## src/rtl/axis_dac_spi_seq_if.sv

```systemverilog
// Input bundle for the DAC sequencer: per-channel sample stream plus the
// configuration-frame controls.
interface axis_dac_spi_seq_if #(
  parameter int NCH  = 4,
  parameter int IN_W = 32
);
  logic [NCH*IN_W-1:0] S_AXIS_tdata;
  logic [NCH-1:0]      S_AXIS_tvalid;
  logic [23:0]         S_AXISCFG_tdata;
  logic                configuration_mode;
  logic [2:0]          configuration_axis;
  logic                configuration_send;

  modport master (
    output S_AXIS_tdata, S_AXIS_tvalid, S_AXISCFG_tdata,
           configuration_mode, configuration_axis, configuration_send
  );
  modport slave (
    input  S_AXIS_tdata, S_AXIS_tvalid, S_AXISCFG_tdata,
           configuration_mode, configuration_axis, configuration_send
  );
endinterface

```

## src/rtl/axis_dac_spi_seq.sv

```systemverilog
// Multi-channel AD5791-class SPI DAC sequencer: parallel SDI lanes on a shared
// SCLK/SYNC_n, common LDAC_n strobe, plus a single-channel config-frame path.
module axis_dac_spi_seq_lane #(
  parameter int DAC_W = 20
) (
  input  logic             a_clk,
  input  logic             reset,
  input  logic             load_i,
  input  logic             shift_i,
  input  logic [DAC_W-1:0] code_i,
  input  logic             valid_i,
  input  logic             cfg_i,
  input  logic             sel_i,
  input  logic [23:0]      cfg_data_i,
  output logic             sdi_o
);
  logic [23:0] sr_q, frame_d;

  always_comb begin
    frame_d = 24'h000000;
    if (cfg_i) begin
      if (sel_i) frame_d = cfg_data_i;
    end else if (valid_i) begin
      frame_d = {4'b0001, code_i};
    end
  end

  always_ff @(posedge a_clk) begin
    if (reset)        sr_q <= '0;
    else if (load_i)  sr_q <= frame_d;
    else if (shift_i) sr_q <= {sr_q[22:0], 1'b0};
  end

  // Emptied shift register drives 0 during the last high phase and SYNC_HOLD.
  assign sdi_o = sr_q[23];
endmodule

module axis_dac_spi_seq #(
  parameter int NCH      = 4,
  parameter int IN_W     = 32,
  parameter int DAC_W    = 20,
  parameter int SCLK_DIV = 2,
  parameter int LDAC_W   = 2
) (
  input  logic                 a_clk,
  input  logic                 reset,
  axis_dac_spi_seq_if.slave    axis_i,
  output logic                 dac_sclk,
  output logic                 dac_sync_n,
  output logic [NCH-1:0]       dac_sdi,
  output logic                 dac_ldac_n,
  output logic                 busy,
  output logic [31:0]          frame_count
);
  typedef enum logic [2:0] {IDLE, LOAD, SHIFT, SYNC_HOLD, LDAC} state_e;

  localparam logic [15:0] DIV_LAST  = 16'(SCLK_DIV - 1);
  localparam logic [15:0] LDAC_LAST = 16'(LDAC_W - 1);

  state_e      state_q;
  logic        sclk_q, sync_n_q, ldac_n_q, busy_q, cfg_q, send_q;
  logic [4:0]  bit_q;
  logic [15:0] div_q;
  logic [31:0] frame_count_q;
  logic        send_rise, start_norm, start_cfg, load, shift;
  logic        unused_tdata;

  assign send_rise  = axis_i.configuration_send & ~send_q;
  assign start_norm = (state_q == IDLE) & ~axis_i.configuration_mode & (|axis_i.S_AXIS_tvalid);
  assign start_cfg  = (state_q == IDLE) & axis_i.configuration_mode & send_rise;
  assign load       = start_norm | start_cfg;
  // Lanes advance on the SCLK rising edge, leaving a full high+low window per bit.
  assign shift      = (state_q == SHIFT) & ~sclk_q & (div_q == DIV_LAST);
  assign unused_tdata = ^axis_i.S_AXIS_tdata;

  for (genvar k = 0; k < NCH; k++) begin : g_lane
    axis_dac_spi_seq_lane #(.DAC_W(DAC_W)) u_lane (
      .a_clk      (a_clk),
      .reset      (reset),
      .load_i     (load),
      .shift_i    (shift),
      .code_i     (axis_i.S_AXIS_tdata[k*IN_W + IN_W-1 -: DAC_W]),
      .valid_i    (axis_i.S_AXIS_tvalid[k]),
      .cfg_i      (axis_i.configuration_mode),
      .sel_i      (axis_i.configuration_axis == 3'(k)),
      .cfg_data_i (axis_i.S_AXISCFG_tdata),
      .sdi_o      (dac_sdi[k])
    );
  end

  always_ff @(posedge a_clk) begin
    if (reset) begin
      state_q       <= IDLE;
      sclk_q        <= 1'b1;
      sync_n_q      <= 1'b1;
      ldac_n_q      <= 1'b1;
      busy_q        <= 1'b0;
      cfg_q         <= 1'b0;
      // Treat send as already high so a level held through reset is not an edge.
      send_q        <= 1'b1;
      bit_q         <= '0;
      div_q         <= '0;
      frame_count_q <= '0;
    end else begin
      send_q <= axis_i.configuration_send;
      case (state_q)
        IDLE: if (load) begin
          state_q  <= LOAD;
          sync_n_q <= 1'b0;
          sclk_q   <= 1'b1;
          busy_q   <= 1'b1;
          cfg_q    <= axis_i.configuration_mode;
        end
        LOAD: begin
          state_q <= SHIFT;
          sclk_q  <= 1'b0;
          div_q   <= '0;
          bit_q   <= '0;
        end
        SHIFT: if (div_q == DIV_LAST) begin
          div_q <= '0;
          if (!sclk_q) begin
            sclk_q <= 1'b1;
          end else if (bit_q == 5'd23) begin
            state_q  <= SYNC_HOLD;
            sync_n_q <= 1'b1;
          end else begin
            sclk_q <= 1'b0;
            bit_q  <= bit_q + 5'd1;
          end
        end else begin
          div_q <= div_q + 16'd1;
        end
        SYNC_HOLD: if (div_q == DIV_LAST) begin
          div_q <= '0;
          if (cfg_q) begin
            state_q       <= IDLE;
            busy_q        <= 1'b0;
            frame_count_q <= frame_count_q + 32'd1;
          end else begin
            state_q  <= LDAC;
            ldac_n_q <= 1'b0;
          end
        end else begin
          div_q <= div_q + 16'd1;
        end
        LDAC: if (div_q == LDAC_LAST) begin
          div_q         <= '0;
          state_q       <= IDLE;
          ldac_n_q      <= 1'b1;
          busy_q        <= 1'b0;
          frame_count_q <= frame_count_q + 32'd1;
        end else begin
          div_q <= div_q + 16'd1;
        end
        default: state_q <= IDLE;
      endcase
    end
  end

  assign dac_sclk    = sclk_q;
  assign dac_sync_n  = sync_n_q;
  assign dac_ldac_n  = ldac_n_q;
  assign busy        = busy_q;
  assign frame_count = frame_count_q;
endmodule

```

## src/flat_wrapper.sv

```systemverilog
// flat-port wrapper written by rule: the top's interface ports become plain ports
module axis_dac_spi_seq_flat 
#(
  parameter int NCH      = 4,
  parameter int IN_W     = 32,
  parameter int DAC_W    = 20,
  parameter int SCLK_DIV = 2,
  parameter int LDAC_W   = 2
)
  (a_clk, reset, dac_sclk, dac_sync_n, dac_sdi, dac_ldac_n, busy, frame_count, axis_i_S_AXIS_tdata, axis_i_S_AXIS_tvalid, axis_i_S_AXISCFG_tdata, axis_i_configuration_mode, axis_i_configuration_axis, axis_i_configuration_send);
  axis_dac_spi_seq_if #(.NCH(NCH), .IN_W(IN_W)) axis_i_i ();
  input  logic a_clk;
  input  logic reset;
  output logic dac_sclk;
  output logic dac_sync_n;
  output logic [NCH-1:0] dac_sdi;
  output logic dac_ldac_n;
  output logic busy;
  output logic [31:0] frame_count;
  input wire logic [$bits(axis_i_i.S_AXIS_tdata)-1:0] axis_i_S_AXIS_tdata;
  input wire logic [$bits(axis_i_i.S_AXIS_tvalid)-1:0] axis_i_S_AXIS_tvalid;
  input wire logic [$bits(axis_i_i.S_AXISCFG_tdata)-1:0] axis_i_S_AXISCFG_tdata;
  input wire logic [$bits(axis_i_i.configuration_mode)-1:0] axis_i_configuration_mode;
  input wire logic [$bits(axis_i_i.configuration_axis)-1:0] axis_i_configuration_axis;
  input wire logic [$bits(axis_i_i.configuration_send)-1:0] axis_i_configuration_send;
  assign axis_i_i.S_AXIS_tdata = axis_i_S_AXIS_tdata;
  assign axis_i_i.S_AXIS_tvalid = axis_i_S_AXIS_tvalid;
  assign axis_i_i.S_AXISCFG_tdata = axis_i_S_AXISCFG_tdata;
  assign axis_i_i.configuration_mode = axis_i_configuration_mode;
  assign axis_i_i.configuration_axis = axis_i_configuration_axis;
  assign axis_i_i.configuration_send = axis_i_configuration_send;
  axis_dac_spi_seq #(.NCH(NCH), .IN_W(IN_W), .DAC_W(DAC_W), .SCLK_DIV(SCLK_DIV), .LDAC_W(LDAC_W)) u_core (.a_clk(a_clk), .reset(reset), .axis_i(axis_i_i), .dac_sclk(dac_sclk), .dac_sync_n(dac_sync_n), .dac_sdi(dac_sdi), .dac_ldac_n(dac_ldac_n), .busy(busy), .frame_count(frame_count));
endmodule
```

## config.mk

```make
export PLATFORM = asap7
export DESIGN_NAME = axis_dac_spi_seq_flat
export DESIGN_NICKNAME = d
export VERILOG_FILES = /design/src/rtl/axis_dac_spi_seq_if.sv /design/src/rtl/axis_dac_spi_seq.sv /design/src/flat_wrapper.sv
export SDC_FILE = /design/constraint.sdc
export NUM_CORES = 1
export LEC_CHECK = 0
export BUFFER_PORTS_ARGS = -buffer_cell BUFx2_ASAP7_75t_R
export CORE_MARGIN = 0.5
export CORE_UTILIZATION = 55
export CORNER = TC
export DETAILED_ROUTE_END_ITERATION = 10
export PLACE_DENSITY = 0.81
export SETUP_SLACK_MARGIN = 20.0
export SYNTH_ARGS = -nofsm -noshare
export SYNTH_HDL_FRONTEND = slang
export SYNTH_SLANG_ARGS = --single-unit
```

## constraint.sdc

```tcl
# times in ps, capacitances in fF
create_clock -name a_clk -period 1013 [get_ports a_clk]
set_clock_uncertainty 15 [all_clocks]
set_input_delay 101.3 -clock a_clk [delete_from_list [all_inputs] [get_ports a_clk]]
set_output_delay 101.3 -clock a_clk [all_outputs]
set_load 5 [all_outputs]
```

==> results of run 1 <==
## power by group through the flow
| stage | Combinational, uW | Sequential (uW) | Clock, uW |
|---|---|---|---|
| global route | 101 | 215 | 180 |
| detailed placement | 95.8 | 221 | 0 |
| finish | 96.9 | 215 | 173 |
| CTS | 96.4 | 215 | 175 |
| floorplan | 84.0 | 219 | 0 |
| global placement | 95.3 | 221 | 0 |
## worst paths after layout
kind | depth (start not counted) | to | from
worst min register to register | 1 | u_core.dac_ldac_n$_SDFFE_PP1P_ | u_core.dac_ldac_n$_SDFFE_PP1P_
worst max register to register | 7 | u_core.g_lane[2].u_lane.sr_q[13]$_SDFFE_PP0P_ | u_core.div_q[14]$_SDFFE_PP0P_
worst min-delay path | 2 | u_core.send_q$_SDFF_PP1_ | axis_i_configuration_send
worst max-delay path | 9 | u_core.g_lane[0].u_lane.sr_q[23]$_SDFFE_PP0P_ | axis_i_configuration_mode
## synthesized netlist by cell type (all sizes together) (15+ instances only)
cell type	n
OA21	164
DFFHQN	158
OR2	96
OAI21	94
BUF	93
AO32	84
INV	62
NAND2	46
OR3	42
AND3	36
AND2	34
AO21	26
OR4	20
XNOR2	15
## stage by stage
step	cells	setup slack, ps	utilization	hold slack (ps)	power, uW
after CTS	1253	472	0.610	23.9	486
after global placement	1221	388	0.587	39.8	316
final	1253	457	0.610	25.5	485
after floorplan	1040	674	-	35.1	303
after global routing	1253	450	0.610	21.6	496
after detailed placement	1221	386	0.587	38.4	317
## worst max-delay path: stages
cell and delay, ps:
BUFx2_ASAP7_75t_R 14, BUFx3_ASAP7_75t_R 82, INVx1_ASAP7_75t_R 59, OA21x2_ASAP7_75t_R 42, NAND2x1_ASAP7_75t_R 80, BUFx3_ASAP7_75t_R 91
AND2x2_ASAP7_75t_R 56, OA211x2_ASAP7_75t_R 33, AO21x1_ASAP7_75t_R 17
## kinds of logic (layout without fill, tap and decap cells)
group	Yosys count	in the layout	share of synthesized area
AOI/OAI and AO/OA	400	400	0.334
xor gates and xnor gates	17	17	0.0208
buffers and inverters	155	254	0.0812
DFF	158	158	0.350
and+or+nand+nor	310	310	0.215
## per-layer routing
metal / GRT usage / up-vias / share of wire / wire (um)
M6: 0 / 0 / 0 / 0
M3: 0.240 / 723 / 0.46 / 1320
M2: 0.316 / 5357 / 0.36 / 1030
M5: 0.0265 / 0 / 0.025 / 71
M7: 0 / - / 0 / 0
M4: 0.0459 / 75 / 0.16 / 448
M1: - / 3923 / - / -
## cell type report
cell class	instances	area share
inverter	62	0.0191
multi-input combinational	727	0.519
tap	114	0.0230
timing repair buffer	160	0.0817
clock inverter	11	0.00948
clock buffer	21	0.0293
sequential	158	0.319
## flip-flops by register name (all words and copies together), names as in the netlist
name	cells
u_core.bit_q	5
u_core.busy	1
u_core.cfg_q	1
u_core.dac_ldac_n	1
u_core.dac_sclk	1
u_core.dac_sync_n	1
u_core.div_q	16
u_core.frame_count	32
u_core.g_lane.u_lane.sr_q	96
u_core.send_q	1
u_core.state_q	3
==> summary by stage, run 1 <==
Pwr
The net switching fraction of the power is 0.281. The proportion of power drawn by the clock network is 0.358. The cell internal power dissipation is 349 uW. The power share of the sequential group is 0.442. Across the VDD grid, the largest voltage drop is 1450 uV. The share of total power dissipated in combinational logic is 0.200. Summed over all nets, the switching power comes to 136 uW. Dividing total power by cell area gives a power density of 3350 mW/mm^2. The standby leakage power is about 0.14 uW.

STA
The total count of max-transition violations in the final report was 0. The clock period minus final worst setup slack is around 560 ps. The maximum operating frequency is 1800 MHz.

The slew at the pin with the worst max-slew slack is 240 ps. The share of the clock period used by the worst path is 0.549. Setup violations remaining at the end of the flow were counted as 0.

The post-route setup TNS is 0 ps. The count of final hold-check violations is 0. Headroom to the max-slew limit came out at 0.250. Setup repair after global routing left no endpoint under its margin.

Clock tree
Clock-pin slew was measured on the worst setup and hold paths at about 17 ps. The number of buffers between clock root and the deepest sink is 2. The total clock buffers created by CTS is 17.

The H-tree depth is 4. The total setup buffers inserted after CTS is 0. The quantity of gates resized following cts is 0. The clock drives 158 sinks.

TritonCTS built the clock tree. The library cell used as clock root buffer is BUFx4_ASAP7_75t_R. The count of hold-fix buffers inserted at cts is 0. The clock network latency to the later pin of the worst-skew pair is ~87 ps.

Logic synthesis
Ranked by total cell area, the synthesized netlist is headed by DFFHQNx1_ASAP7_75t_R, OA21x2_ASAP7_75t_R, OAI21x1_ASAP7_75t_R. For this run, the leading register cell type out of synthesis is DFFHQNx1_ASAP7_75t_R. The post-synthesis async set-or-reset flop share is 0.

The number of nets in the synthesized netlist is 1203. Averaged over all synthesized cells, the footprint is 0.127 sq um. Synthesis produced a netlist whose cell count is 1040. The portion of synthesized cell area occupied by the leading cell type is 0.350. The mapped netlist covers 132 sq um.

Of the synthesized area, sequential elements account for 0.350. After synthesis the netlist holds a flip-flop and latch count of 158. DFFHQNx1_ASAP7_75t_R takes more of the synthesized area than any other cell. For this run, the number of Yosys warnings is 1.

The unique cell type count in the Yosys netlist is 35.

Floorplanning
The die outline area is 271 sq um. The area inside the core boundary is roughly 240 sq um. The overall die width is 16.5 um. The initialized floorplan defines 57 standard-cell rows. In this run the vertical extent of the chip is between 15 and 20 um. The starting density of the core is 0.556. The I/O pin total is 203.

Global route
The largest net degree at the start of global routing is 86. The total congestion overflow after global routing is 0. The first-pass GRT wire length is 4.48 mm.

For this run, the total global-route usage over all layers was measured as 0.128. The number of global-route vias before repair is 9134.

Detailed routing
After detailed routing, the number of vias per cell comes to 8.04. The first detailed-routing pass took 4 iterations. The remaining number of nets flagged by the antenna check after routing is 0. The residual DRC count is 0.

The count of vias placed by the detailed router is 10100. For this block, the initial DRC count from the detailed router was approximately 270. Dividing the detail-routed wire length by the instance count gives 2.29 um.

Summed over all layers, the routed wires come to 2.88 mm.

Cells and area
Leaving out fill and tap cells, the most frequent cell in the layout is OA21x2_ASAP7_75t_R. The finished cells cover 145 sq um. In the final layout, the share of cells above drive strength 1 is 0.458. The filler cells instantiated in the layout total 1220. The final-stage net count is approximately 1300. The top cell types in the final layout, fill and taps aside, are OA21x2_ASAP7_75t_R, DFFHQNx1_ASAP7_75t_R, BUFx2_ASAP7_75t_R. Compared with the post-synthesis result, the final layout area differs by 9.72%. The repair_antennas step left the layout with diodes totalling 0. The multi-input combinational cells in the finished layout cover a total of 75.0 sq um. In the final layout, flip-flops and latches occupy 46.1 sq um.

Run
Across the run, the number of max-cap violations was 0.

Setup path
The kind of end point of the critical path is a flip-flop. STA puts the critical path data arrival time at 607 ps. The worst setup path is launched from an input pin.

Data on the critical path is required at its endpoint by about 1100 ps. Along the worst path, the maximum fanout reaches 85. The type of the worst setup path is input pin to flip-flop. The reg2reg setup slack is roughly 480 ps.

Placement
The congestion estimate from routability-driven global placement came to about 0.57. The post-detailed-placement half-perimeter wirelength is ~1.9 mm. During placement, the flow inserted port buffers numbering 154. The instance area at placement is roughly 140 sq um.

Worst hold path
In this run the worst hold path is classified as input pin to flip-flop.

Run status
The run finished with clean final reports.
No activity file was read; power rests on OpenSTA's default activity.
==> run 2, diff against run 1 <==
- clock period: 1013 -> 570 ps (I/O delays scaled with it)
==> run 2 against run 1 <==
Net effect: via count rose by 1.2%; global-route usage barely moved; flip-flop and latch count did not move; clock power rose by 130%; setup slack got worse by 320 ps; first-iteration DRC count fell by 1.1%; cell count rose by 0.64%; non-clock buffer count rose by 8; clock-buffer cell count rose by 5; sequential power rose by 77%; highest routed layer unchanged.
==> summary by stage, run 2 (same netlist as run 1, synthesis figures left out) <==
Floorplanning
The die outline area is 271 sq um (unchanged). The starting density of the core is 0.556 (unchanged). The area inside the core boundary is 237 sq um (unchanged). The overall die width was 16.5 um (unchanged). The I/O pin total came to 203 (unchanged). The die outline height is 16.5 um (unchanged). The number of cell rows is 57 (unchanged).

Cells and area
The flip-flop count of the largest register after layout came to 96 (unchanged). The post-layout instance count excluding filler cells came to 1261 (was 1253). The most common cell after layout, fill and taps aside is OA21x2_ASAP7_75t_R (unchanged). The antenna diode instance count is 0 (unchanged). The sequential cell area was 46.1 sq um (unchanged). The register ranked first by flip-flop count was u_core.g_lane.u_lane.sr_q (unchanged).

The layout-stage area growth over the synthesis result is 12.0% (was 9.72%). The final-stage net count is 1297 (was 1289). Most frequent cells in the layout: OA21x2_ASAP7_75t_R, BUFx2_ASAP7_75t_R, DFFHQNx1_ASAP7_75t_R (was OA21x2_ASAP7_75t_R, DFFHQNx1_ASAP7_75t_R, BUFx2_ASAP7_75t_R). The proportion of layout cells with a drive suffix above 1 is 0.462 (was 0.458). The footprint of the multi-input gates is 75.0 sq um (unchanged).

The number of fillers in the final layout is 1235 (was 1220).

Detailed routing
The via count normalized by instance count came to 8.08 (was 8.04). The residual DRC count is 0 (unchanged). The number of optimization iterations in the first detailed-route pass is 4 (unchanged). The DRC marker count from the first detailed-route iteration came to 263 (was 266).

The remaining number of nets flagged by the antenna check after routing is 0 (unchanged). The total wire length was 2.89 mm (was 2.88 mm). The routed wire length per instance is 2.29 um (about the same). The count of vias placed by the detailed router came to 10200 (was 10100).

Run
The number of max-cap violations is 0 (unchanged).

Clock tree
The count of hold-fix buffers inserted at cts is 6 (was 0). The quantity of gates resized following cts came to 0 (unchanged). The clock net sink count was 158 (unchanged). The clock network latency to the later pin of the worst-skew pair is 86 ps (was 87 ps). The TritonCTS clock tree is built (unchanged).

The total clock buffers created by CTS came to 17 (unchanged). The library cell used as clock root buffer was BUFx4_ASAP7_75t_R (unchanged). The number of buffers between clock root and the deepest sink came to 2 (unchanged).

The total setup buffers inserted after CTS came to 0 (unchanged). The clock transition time at the flip-flop clock pins of the worst setup and hold paths is 18 ps (was 17 ps). The H-tree depth was 4 (unchanged).

Global route
The overall track demand over capacity in global routing is 0.128 (about the same). The first-pass GRT wire length is 4.48 mm (about the same). The highest-utilization routing layer at the global route stage is M2 (unchanged). The largest net degree at the start of global routing is 105 (was 86). The total congestion overflow after global routing is 0 (unchanged).

The global-route M4 utilization is 0.0409 (was 0.0459). The M2 usage in global routing is 0.316 (about the same). The M3 usage in global routing came to 0.245 (was 0.240). The number of global-route vias before repair is 9052 (was 9134).

STA
The clock period minus final worst setup slack is 431 ps. The post-route setup TNS is 0 ps (unchanged). The count of final hold-check violations is 0 (unchanged). The share of the clock period used by the worst path is 0.756. The total of endpoints with negative setup slack in the final report is 0 (unchanged). Timing would allow up to around 2300 MHz. Setup repair after global routing missed its margin: false (unchanged). The total count of max-transition violations in the final report is 0 (unchanged). The relative slew slack is 0.238 (was 0.250). The slew at the pin with the worst max-slew slack is 244 ps (was 240 ps).

Setup path
The type of the worst setup path is flip-flop to flip-flop (was input pin to flip-flop). The cell at the slowest stage of the critical path is DFFHQNx1_ASAP7_75t_R (was BUFx3_ASAP7_75t_R). Cell breakdown of the critical path: AND4x1 > AND5x1 > NAND2x1 > OR3x1 > BUFx6f > OAI21x1 > OA21x2 (was BUFx2 > BUFx3 > INVx1 > OA21x2 > NAND2x1 > BUFx3 > AND2x2 > OA211x2 > AO21x1). The critical path arrival came to 486 ps (was 607 ps). The kind of end point of the critical path is a flip-flop (unchanged).

The delay of the slowest cell on the worst path was 74 ps (was 91 ps). The startpoint type of the worst setup path is a flip-flop (was input pin). The required time reported for the critical path endpoint is 625 ps (was 1063 ps). The maximum fanout along the worst path was 84 (was 85).

Pwr
The standby leakage power was 0.140 uW (was 0.136 uW). The power per unit of standard cell area was 6500 mW/mm^2 (was 3350 mW/mm^2). The largest voltage drop on the vdd net is 3150 uV (was 1450 uV).

Run status
Status: finished, final reports clean (unchanged).

Placement
The post-detailed-placement half-perimeter wirelength came to 1.89 mm (was 1.90 mm). The number of cells after detailed placement is 1221 (unchanged). The count of input and output buffers is 154 (unchanged). The final weighted congestion in routability-driven placement came to 0.570 (was 0.565).

Worst hold path
The worst min-delay path class is input pin to flip-flop (unchanged).
run 2: worst max-delay path: cells and delay by family (launching register included):
family | cells | cell delay [ps]
flip-flops | 1 | 74
AND/OR/NAND/NOR | 4 | 152
AO/OA/AOI/OAI | 2 | 64
buffers and inverters | 1 | 48
run 2: worst paths after layout:
| check | cells after the start | startpoint | to | slack [ps] |
|---|---|---|---|---|
| worst max-delay path | 7 | u_core.div_q[14]$_SDFFE_PP0P_ | u_core.g_lane[2].u_lane.sr_q[18]$_SDFFE_PP0P_ | 139 |
| worst min-delay path | 2 | reset | u_core.bit_q[3]$_SDFFE_PP0P_ | 4 |
| worst max register to register | 7 | u_core.div_q[14]$_SDFFE_PP0P_ | u_core.g_lane[2].u_lane.sr_q[18]$_SDFFE_PP0P_ | 139 |
| worst min register to register | 1 | u_core.dac_ldac_n$_SDFFE_PP1P_ | u_core.dac_ldac_n$_SDFFE_PP1P_ | 39 |
run 2: through the flow:
| step | utilization | setup WS (ps) | total power [uW] | hold slack (ps) | instance area (sq um) |
|---|---|---|---|---|---|
| 6_report | 0.623 | 139 | 959 | 4.07 | 148 |
| 4_1_cts | 0.623 | 165 | 961 | 0.151 | 147 |
| 3_3_place_gp | 0.588 | 174 | 562 | 39.2 | 139 |
| 5_1_grt | 0.623 | 158 | 978 | 2.42 | 148 |
| 2_1_floorplan | - | 231 | 539 | 35.1 | 132 |
| 3_5_place_dp | 0.588 | 172 | 563 | 38.2 | 139 |
run 2: layer usage:
| layer | part of all wire | vias to the layer above | wire length [um] |
|---|---|---|---|
| M1 | - | 3939 | - |
| M2 | 0.36 | 5464 | 1050 |
| M3 | 0.47 | 725 | 1360 |
| M4 | 0.14 | 67 | 410 |
| M5 | 0.024 | 0 | 69 |
| M6 | 0 | 0 | 0 |
| M7 | 0 | - | 0 |
run 2: power breakdown:
| part | switching [uW] | internal (uW) | leakage (uW) |
|---|---|---|---|
| Combinational | 82.5 | 91.2 | 0.0937 |
| Sequential | 18.3 | 363 | 0.0351 |
| Clock | 142 | 262 | 0.0113 |
run 2: final cells by class:
type	count	area share
multi-input cells	727	0.508
flip-flops and latches	158	0.312
repair buffers	168	0.0855
inverters	62	0.0187
well taps	114	0.0225
clock inverters	6	0.00731
clock buffers	26	0.0457
